`config.mk`:
```
export PLATFORM = ihp-sg13g2
export DESIGN_NAME = pwm_regs_mc
export DESIGN_NICKNAME = d
export VERILOG_FILES = /design/src/rtl/pwm_regs_mc.sv
export SDC_FILE = /design/constraint.sdc
export NUM_CORES = 1
export LEC_CHECK = 0
export ABC_AREA = 1
export BUFFER_PORTS_ARGS = -buffer_cell sg13g2_buf_1
export CAP_MARGIN = 40
export CORE_AREA = 20 20 235 238
export DETAILED_ROUTE_END_ITERATION = 8
export DIE_AREA = 0 0 255 258
export GPL_TIMING_DRIVEN = 0
export HOLD_SLACK_MARGIN = 0.08
export PLACE_DENSITY = 0.95
export RECOVER_POWER = 100
export REMOVE_ABC_BUFFERS = 1
export SYNTH_ARGS = -nofsm -noshare
export SYNTH_HDL_FRONTEND = slang
export SYNTH_SLANG_ARGS = --single-unit
```
`constraint.sdc`:
```
create_clock -name clk -period 3.8 [get_ports clk]
set_clock_uncertainty 0.15 [all_clocks]
set_input_delay 0.76 -clock clk [delete_from_list [all_inputs] [get_ports clk]]
set_output_delay 0.76 -clock clk [all_outputs]
set_load 0.05 [all_outputs]
```
`src/rtl/pwm_regs_mc.sv`:
```
// Register file for a multi-channel PWM: global timer control, per-channel compare/mode
// registers, shadowed period/compare transfer, sticky status and a registered interrupt.
module pwm_regs_mc #(
  parameter int NUM_CH = 4,
  parameter int CNT_W  = 16,
  parameter int ADDR_W = 8
) (
  input  logic                    clk,
  input  logic                    rst_n,
  input  logic                    read,
  input  logic                    write,
  input  logic [ADDR_W-1:0]       addr,
  input  logic [7:0]              data_write,
  output logic [7:0]              data_read,
  input  logic [CNT_W-1:0]        counter_val,
  input  logic                    update_evt,
  output logic [CNT_W-1:0]        period,
  output logic                    en,
  output logic                    count_reset,
  output logic                    upnotdown,
  output logic [7:0]              prescale,
  output logic [NUM_CH-1:0]       pwm_en,
  output logic [NUM_CH*8-1:0]     functions,
  output logic [NUM_CH*CNT_W-1:0] compare1,
  output logic [NUM_CH*CNT_W-1:0] compare2,
  output logic                    irq
);

  localparam int MSB_W    = CNT_W - 8;
  localparam int CH_IDX_W = ADDR_W - 3;

  localparam logic [ADDR_W-1:0] A_PER_L   = ADDR_W'(8'h00);
  localparam logic [ADDR_W-1:0] A_PER_M   = ADDR_W'(8'h01);
  localparam logic [ADDR_W-1:0] A_EN      = ADDR_W'(8'h02);
  localparam logic [ADDR_W-1:0] A_CRST    = ADDR_W'(8'h03);
  localparam logic [ADDR_W-1:0] A_CVAL_L  = ADDR_W'(8'h04);
  localparam logic [ADDR_W-1:0] A_CVAL_M  = ADDR_W'(8'h05);
  localparam logic [ADDR_W-1:0] A_PRESC   = ADDR_W'(8'h06);
  localparam logic [ADDR_W-1:0] A_UPDN    = ADDR_W'(8'h07);
  localparam logic [ADDR_W-1:0] A_SHD     = ADDR_W'(8'h08);
  localparam logic [ADDR_W-1:0] A_STAT    = ADDR_W'(8'h09);
  localparam logic [ADDR_W-1:0] A_IRQEN   = ADDR_W'(8'h0A);
  localparam logic [ADDR_W-1:0] A_CH_BASE = ADDR_W'(8'h10);

  function automatic logic [CNT_W-1:0] set_lsb(input logic [CNT_W-1:0] cur,
                                               input logic [7:0]       b);
    set_lsb = {cur[CNT_W-1:8], b};
  endfunction

  function automatic logic [CNT_W-1:0] set_msb(input logic [CNT_W-1:0] cur,
                                               input logic [MSB_W-1:0] b);
    set_msb = {b, cur[7:0]};
  endfunction

  function automatic logic [7:0] get_msb(input logic [CNT_W-1:0] v);
    get_msb = 8'(v[CNT_W-1:8]);
  endfunction

  logic [CNT_W-1:0]              per_stg_q, per_stg_d, per_act_q, per_act_d;
  logic [NUM_CH-1:0][CNT_W-1:0]  c1_stg_q, c1_stg_d, c1_act_q, c1_act_d;
  logic [NUM_CH-1:0][CNT_W-1:0]  c2_stg_q, c2_stg_d, c2_act_q, c2_act_d;
  logic [NUM_CH-1:0][7:0]        func_q, func_d;
  logic [NUM_CH-1:0]             pwmen_q, pwmen_d;
  logic [7:0]                    presc_q, presc_d;
  logic                          en_q, en_d;
  logic                          updn_q, updn_d;
  logic                          shd_en_q, shd_en_d;
  logic                          force_q, force_d;
  logic                          cnt_rst_q, cnt_rst_d;
  logic [1:0]                    status_q, status_d;
  logic [1:0]                    irq_en_q, irq_en_d;
  logic                          irq_q, irq_d;

  logic [ADDR_W-1:0]   ch_off;
  logic [CH_IDX_W-1:0] ch_idx;
  logic                ch_hit;
  logic                xfer;
  logic [7:0]          rd_val;

  // Channel window: 8-byte slots from 0x10; slots at or beyond NUM_CH are unmapped.
  assign ch_off = addr - A_CH_BASE;
  assign ch_idx = ch_off[ADDR_W-1:3];
  assign ch_hit = (addr >= A_CH_BASE) && (ch_idx < CH_IDX_W'(NUM_CH));

  // A transfer is a shadowed period-boundary load or a forced load.
  assign xfer = force_q | (shd_en_q & update_evt);

  always_comb begin
    per_stg_d = per_stg_q;
    per_act_d = per_act_q;
    c1_stg_d  = c1_stg_q;
    c1_act_d  = c1_act_q;
    c2_stg_d  = c2_stg_q;
    c2_act_d  = c2_act_q;
    func_d    = func_q;
    pwmen_d   = pwmen_q;
    presc_d   = presc_q;
    en_d      = en_q;
    updn_d    = updn_q;
    shd_en_d  = shd_en_q;
    force_d   = 1'b0;
    cnt_rst_d = 1'b0;
    status_d  = status_q;
    irq_en_d  = irq_en_q;
    irq_d     = |(status_q & irq_en_q);

    // Active copies sample the pre-write staging value, so a coincident write lands next time.
    if (xfer || !shd_en_q) begin
      per_act_d = per_stg_q;
      c1_act_d  = c1_stg_q;
      c2_act_d  = c2_stg_q;
    end

    if (write) begin
      case (addr)
        A_PER_L: per_stg_d = set_lsb(per_stg_q, data_write);
        A_PER_M: per_stg_d = set_msb(per_stg_q, data_write[MSB_W-1:0]);
        A_EN:    en_d      = data_write[0];
        A_CRST:  cnt_rst_d = 1'b1;
        A_PRESC: presc_d   = data_write;
        A_UPDN:  updn_d    = data_write[0];
        A_SHD: begin
          shd_en_d = data_write[0];
          force_d  = data_write[1];
        end
        A_STAT:  status_d  = status_q & ~data_write[1:0];
        A_IRQEN: irq_en_d  = data_write[1:0];
        default: ;
      endcase

      if (ch_hit) begin
        for (int n = 0; n < NUM_CH; n++) begin
          if (ch_idx == CH_IDX_W'(n)) begin
            case (ch_off[2:0])
              3'd0: c1_stg_d[n] = set_lsb(c1_stg_q[n], data_write);
              3'd1: c1_stg_d[n] = set_msb(c1_stg_q[n], data_write[MSB_W-1:0]);
              3'd2: c2_stg_d[n] = set_lsb(c2_stg_q[n], data_write);
              3'd3: c2_stg_d[n] = set_msb(c2_stg_q[n], data_write[MSB_W-1:0]);
              3'd4: func_d[n]   = data_write;
              3'd5: pwmen_d[n]  = data_write[0];
              default: ;
            endcase
          end
        end
      end
    end

    // Set beats a coincident write-1-to-clear.
    if (xfer)       status_d[0] = 1'b1;
    if (update_evt) status_d[1] = 1'b1;
  end

  always_ff @(posedge clk or negedge rst_n) begin
    if (!rst_n) begin
      per_stg_q <= '0;
      per_act_q <= '0;
      c1_stg_q  <= '0;
      c1_act_q  <= '0;
      c2_stg_q  <= '0;
      c2_act_q  <= '0;
      func_q    <= '0;
      pwmen_q   <= '0;
      presc_q   <= '0;
      en_q      <= 1'b0;
      updn_q    <= 1'b1;
      shd_en_q  <= 1'b0;
      force_q   <= 1'b0;
      cnt_rst_q <= 1'b0;
      status_q  <= '0;
      irq_en_q  <= '0;
      irq_q     <= 1'b0;
    end else begin
      per_stg_q <= per_stg_d;
      per_act_q <= per_act_d;
      c1_stg_q  <= c1_stg_d;
      c1_act_q  <= c1_act_d;
      c2_stg_q  <= c2_stg_d;
      c2_act_q  <= c2_act_d;
      func_q    <= func_d;
      pwmen_q   <= pwmen_d;
      presc_q   <= presc_d;
      en_q      <= en_d;
      updn_q    <= updn_d;
      shd_en_q  <= shd_en_d;
      force_q   <= force_d;
      cnt_rst_q <= cnt_rst_d;
      status_q  <= status_d;
      irq_en_q  <= irq_en_d;
      irq_q     <= irq_d;
    end
  end

  always_comb begin
    rd_val = 8'h00;
    case (addr)
      A_PER_L:  rd_val = per_stg_q[7:0];
      A_PER_M:  rd_val = get_msb(per_stg_q);
      A_EN:     rd_val = {7'b0, en_q};
      A_CVAL_L: rd_val = counter_val[7:0];
      A_CVAL_M: rd_val = get_msb(counter_val);
      A_PRESC:  rd_val = presc_q;
      A_UPDN:   rd_val = {7'b0, updn_q};
      A_SHD:    rd_val = {7'b0, shd_en_q};
      A_STAT:   rd_val = {6'b0, status_q};
      A_IRQEN:  rd_val = {6'b0, irq_en_q};
      default:  ;
    endcase

    if (ch_hit) begin
      for (int n = 0; n < NUM_CH; n++) begin
        if (ch_idx == CH_IDX_W'(n)) begin
          case (ch_off[2:0])
            3'd0: rd_val = c1_stg_q[n][7:0];
            3'd1: rd_val = get_msb(c1_stg_q[n]);
            3'd2: rd_val = c2_stg_q[n][7:0];
            3'd3: rd_val = get_msb(c2_stg_q[n]);
            3'd4: rd_val = func_q[n];
            3'd5: rd_val = {7'b0, pwmen_q[n]};
            default: ;
          endcase
        end
      end
    end
  end

  assign data_read   = read ? rd_val : 8'h00;
  assign period      = per_act_q;
  assign compare1    = c1_act_q;
  assign compare2    = c2_act_q;
  assign functions   = func_q;
  assign pwm_en      = pwmen_q;
  assign prescale    = presc_q;
  assign en          = en_q;
  assign upnotdown   = updn_q;
  assign count_reset = cnt_rst_q;
  assign irq         = irq_q;

endmodule

```
==> results of run 1 <==
## synthesized netlist by cell type (all sizes together)
cell type and number:
a22oi 13, nand2b 2, nand4 1, nand3 85
inv 73, mux2 106, and2 1, nor2 90
nor2b 20, dfrbpq 342, nor3 8, nand2 423
buf 85, nor4 2, a21oi 13, o21ai 268
## registers in the layout, summed over array words and instances, names as in the netlist
name         count
count_reset      1
status_q         2
functions       32
irq              1
period          16
compare2        64
en               1
pwm_en           4
irq_en_q         2
c1_stg_q        64
upnotdown        1
compare1        64
force_q          1
shd_en_q         1
prescale         8
c2_stg_q        64
per_stg_q       16
## repair_timing
action / 4_1_cts / 5_1_grt
resized for setup: 20 / 6
setup endpoints to repair: 8 / 8
pin swaps: 2 / 0
## cell families after synthesis
| kind of cell | Yosys count |
|---|---|
| buf+inv | 158 |
| compound gates | 294 |
| mux | 106 |
| flops | 342 |
| simple gates | 632 |
## cells in the final DEF, fill, tap and decap left out, drive strengths merged
cell type,instances
a21oi,13
a22oi,13
and2,1
buf,489
dfrbpq,342
inv,74
mux2,106
nand2,423
nand2b,2
nand3,85
nand4,1
nor2,90
nor2b,20
nor3,8
nor4,2
o21ai,268
## critical path, stage by stage
cell and delay (ns):
buf_1 0.15, nor2_2 0.17, buf_1 0.23, nand2_1 0.10
buf_2 0.15, buf_4 0.13, buf_2 0.14, o21ai_1 0.19
nor2_1 0.08, nor2b_1 0.07, nor2_1 0.05, nand2_1 0.07
nand2_1 0.11, a21oi_2 0.12, buf_1 0.24
## final timing paths
kind / start / slack [ns] / to
min in group asynchronous: rst_n / 0.79 / compare1[6]
max in group asynchronous: rst_n / 1.77 / compare1[10]
hold reg to reg: compare1[40] / 0.14 / compare1[40]
hold / removal: compare1[40] / 0.14 / compare1[40]
setup / recovery: addr[0] / 0.11 / data_read[5]
setup reg to reg: shd_en_q / 1.76 / compare2[3]
## metal layers
metal	global-route usage, %	wire length (microns)	up-vias
Metal1	-	-	6166
Metal2	36.1	33400	6549
Metal3	21.8	31900	1110
Metal4	2.82	9300	43
Metal5	0.110	360	-
## cell type report
cell class / count / area [sq um]
Clock buffer: 57 / 2390
Timing Repair Buffer: 432 / 3180
Fill cell: 1796 / 13100
Multi-Input combinational cell: 1032 / 9520
Sequential cell: 342 / 16800
Inverter: 73 / 419
Clock inverter: 1 / 7.26
## power by group through the flow
stage	Sequential (mW)	Clock (mW)	Combinational, mW
2_1_floorplan	5.08	0	0.151
3_3_place_gp	5.13	0	0.361
3_5_place_dp	5.02	0	0.359
4_1_cts	4.98	3.04	0.365
5_1_grt	4.99	3.17	0.392
6_report	4.99	3.07	0.371
==> flow_summary.yaml, run 1 <==
status:
  status: "finished clean"
yosys:
  synth_seq_cells: 342
  synthTopCellsByArea: "dfrbpq_1 (60%), nand2_1 (10%), o21ai_1 (8.8%)"
  yosys_warnings: 1
  ys_seq_area_share_pct: 60.4
  synth-simple-area-share_pct: 18.0
  synthXorXnorAreaFrac_pct: 0
  postSynthCellCount: 1532
  synth_cell_type_count: 27
  synthMuxAreaShare_pct: 6.94
  synth_area_sq_um: 27700
  synth_compound_area_share_pct: 9.72
  synth_comb_area_leader: "simple AND/OR/NAND/NOR gates"
  syn_avg_cell_area_sq_um: 18.1
  yosysTopAreaCell: "dfrbpq_1"
  synth.top_cell.area_share_pct: 60.4
final_layout:
  diodes: 0
  fin_area_sq_um: 32300
  fin_nets: 1970
  fin_cells: 1937
  drive_gt1_share_pct: 5.01
  utilization_pct: 71.1
  syn2layout_area_growth_pct: 16.4
clock_network:
  cts_tree: "done"
  clk_pin_slew_ns: 0.03
  cts_setup_buffers: 0
  numCtsBuffers: 52
  clock_latency_ns: 0.32
  clkSinkCount: 342
  clock-root-buffer: "buf_8"
  cts_max_level: 3
  clockBufferDepth: 3
  cts-hold-fix-buffers: 0
pwr:
  p_total_mw: 8.42
  peakVddDrop_v: 0.00630
  p_clk_share_pct: 36.4
  p_per_area_nw_per_um2: 261
  power_switching_mw: 1.38
  p_comb_share_pct: 4.4
  switching_share_pct: 16.4
  internal_power_mw: 7.04
  p_seq_share_pct: 59.2
  p_leak_nw: 1070
placement:
  dpl.cell_count: 1880
  place_ws_ns: -0.311
  gp_congestion: 0.594
  port_buffers: 236
  hpwlAfterDp_microns: 57700
  dpl_cell_area_sq_um: 29900
floorplan:
  core_sq_um: 45400
  die_h_microns: 258
  die_w_microns: 255
  dieArea_sq_um: 65800
  start_util_pct: 61.0
  io_pins: 237
  tap_cells: 0
  rows: 56
global_routing:
  grt_max_degree: 9
  track_usage_pct: 14.7
  grt_pass1_vias: 13300
  grt_pass1_wl_microns: 108000
  antenna_found_initial: 0
  overflow: 0
sta:
  hold_ws_ns: 0.139
  finalCriticalPeriod_ns: 3.69
  maxSlewHeadroom_pct: 84.3
  rsz0062_at_grt: "no"
  setup_viol: 0
  hold_viol_final: 0
  drv_fanout: 0
  worst_pin_slew_ns: 0.393
  period_share_pct: 97.1
  timing.final.ws_setup_ns: 0.112
  maxSlewViolCount: 0
  finalSetupTns_ns: 0
  fmax_mhz: 271
critical_path:
  arrival_ns: 2.78
  path_class: "in2out"
  critPathLaunchType: "primary input"
  r2r_cells: 8
  required_ns: 2.89
  end_kind: "output port"
  crit_path_max_fanout: 8
worst_hold_path:
  hold_depth: 2
  worst_hold_path_type: "reg2reg"
routing:
  num_vias: 13900
  drc_errors: 0
  ant_nets: 0
  route.detailed.wl_per_inst_microns: 38.7
  first_pass_iters: 5
  drt_iter0_markers: 1394
  drt-vias-per-instance: 7.16
  wl_microns: 75000
job:
  max_cap_violations: 0
No activity file was read; power rests on OpenSTA's default activity.
==> inputs of run 2 (changes only) <==
Settings changed: CORE_AREA 20 20 235 238 to 20 20 233 236, CTS_BUF_LIST set to sg13g2_buf_2, DIE_AREA 0 0 255 258 to 0 0 253 256.
==> flow_summary.yaml, run 2 (synthesis gave the netlist of run 1 again) <==
status:
  status: "finished, violations left"
  violations: "fanout limit"
sta:
  maxSlewViolCount: 0
  fmax_mhz: 267
  finalCriticalPeriod_ns: 3.74
  drv_fanout: 1
  hold_viol_final: 0
  maxSlewHeadroom_pct: 82.2
  setup_viol: 0
  period_share_pct: 98.5
  hold_ws_ns: 0.145
  worst_pin_slew_ns: 0.446
placement:
  gp_congestion: 0.640
  hpwlAfterDp_microns: 57900
  dpl.cell_count: 1878
  port_buffers: 236
routing:
  num_vias: 13900
  wl_microns: 73100
  metal4_length_microns: 8750
  first_pass_iters: 5
  route.detailed.wl_per_inst_microns: 36.5
  drt_iter0_markers: 1190
  detail_route.wirelength.metal2_microns: 32200
  drt-vias-per-instance: 6.94
  ant_nets: 0
  wl_metal3_microns: 31600
  drc_errors: 0
pwr:
  peakVddDrop_v: 0.00250
  p_leak_nw: 1070
  p_per_area_nw_per_um2: 218
final_layout:
  fin_nets: 2010
  drive_gt1_share_pct: 7.88
  layout_common_cells: "buf_1 (410), nand2_1 (409), dfrbpq_1 (342)"
  utilization_pct: 68.8
  diodes: 0
  layout_commonest_cell: "buf_1"
  syn2layout_area_growth_pct: 11.8
  fin_cells: 2006
global_routing:
  grt_pass1_wl_microns: 106000
  grt_max_degree: 17
  grt_pass1_vias: 13400
  overflow: 0
  track_usage_pct: 14.5
  antenna_found_initial: 0
clock_network:
  clk_pin_slew_ns: 0.06
  clock-root-buffer: "buf_2"
  cts_max_level: 4
  cts_tree: "done"
  clock_latency_ns: 0.52
  clockBufferDepth: 3
  cts-hold-fix-buffers: 0
  clkSinkCount: 342
  numCtsBuffers: 94
  cts_setup_buffers: 0
worst_hold_path:
  hold_depth: 2
  worst_hold_path_type: "reg2reg"
  holdCritStartpoint: "compare1[4]"
  hold_end: "compare1[4]"
floorplan:
  rows: 56
  io_pins: 237
  die_h_microns: 256
  start_util_pct: 61.6
  tap_cells: 0
  die_w_microns: 253
  dieArea_sq_um: 64800
  core_sq_um: 45000
critical_path:
  r2r_slack_ns: 1.81
  arrival_ns: 2.83
  path_class: "in2out"
  r2r_cells: 7
  worstReg2RegStart: "shd_en_q"
  r2r_end: "compare1[30]"
  critPathLaunchType: "primary input"
  crit_path_max_fanout: 8
  end_kind: "output port"
  required_ns: 2.89
job:
  max_cap_violations: 0
[run 2: cell types whose count changed in the layout (fill, tap and decap cells not counted), moves of 4 or more]
cell	change
buf_8	-9
a21oi_2	+5
buf_4	+4
buf_2	+100
inv_2	+6
nand2_1	-6
a21oi_1	-5
buf_1	-9
buf_16	-48
nand2_2	+6
inv_1	+27
[run 2: layer usage]
layer | part of all wire, % | global-route usage (%) | vias to the layer above
Metal1 | - | - | 6261
Metal3 | 43 | 21.9 | 1029
Metal5 | 0.78 | 0.233 | -
Metal2 | 44 | 35.1 | 6570
Metal4 | 12 | 2.62 | 52
[run 2: how the worst max path moves through the flow]
| stage | start | endpoint | cells after the start |
|---|---|---|---|
| after CTS | addr[2] | data_read[5] | 18 |
| after detailed placement | addr[2] | data_read[5] | 19 |
| after global routing | addr[2] | data_read[2] | 18 |
| final | addr[2] | data_read[5] | 18 |
| after floorplan | update_evt | compare1[10] | 3 |
| after global placement | rst_n | compare1[42] | 1 |
[run 2: final cells by class]
class                           instances  area [sq um]
Inverter                               73           403
Fill cell                            1920         14000
Timing Repair Buffer                  430          3200
Clock buffer                           97           880
Sequential cell                       342         16800
Multi-Input combinational cell       1032          9570
Clock inverter                         32           185
[run 2: metrics by stage]
step                      area, sq um  setup WS, ns  power, mW   TNS, ns
after global routing            31000      -0.00819       6.87   -0.0153
after detailed placement        29900        -0.610       5.38     -4.40
after CTS                       31000        0.0243       6.69         0
after global placement          28500         -4.85       5.49  -1819.45
final                           31000        0.0580       6.74         0
after floorplan                 26800       -0.0476       5.23     -5.05
[run 2: critical path, cell delays in order]
cell	delay (ns)
buf_2	0.13
buf_4	0.14
inv_1	0.04
buf_1	0.12
buf_4	0.16
buf_2	0.14
nor2b_2	0.20
buf_4	0.17
buf_4	0.14
nand2_1	0.06
nand3_1	0.06
nor2_1	0.06
nor2_1	0.13
nor2_1	0.07
nand2_1	0.04
nand2_1	0.08
a21oi_2	0.14
buf_4	0.17
[run 2: where the power goes]
group	internal [mW]	total, mW	switching [mW]
clock network	0.528	1.43	0.902
registers	4.91	4.94	0.0328
logic	0.0924	0.372	0.279
[run 2: repair_timing]
action | in CTS | in global routing
pin swaps | 2 | 0
setup endpoints to repair | 8 | 8
gates resized for setup | 25 | 16
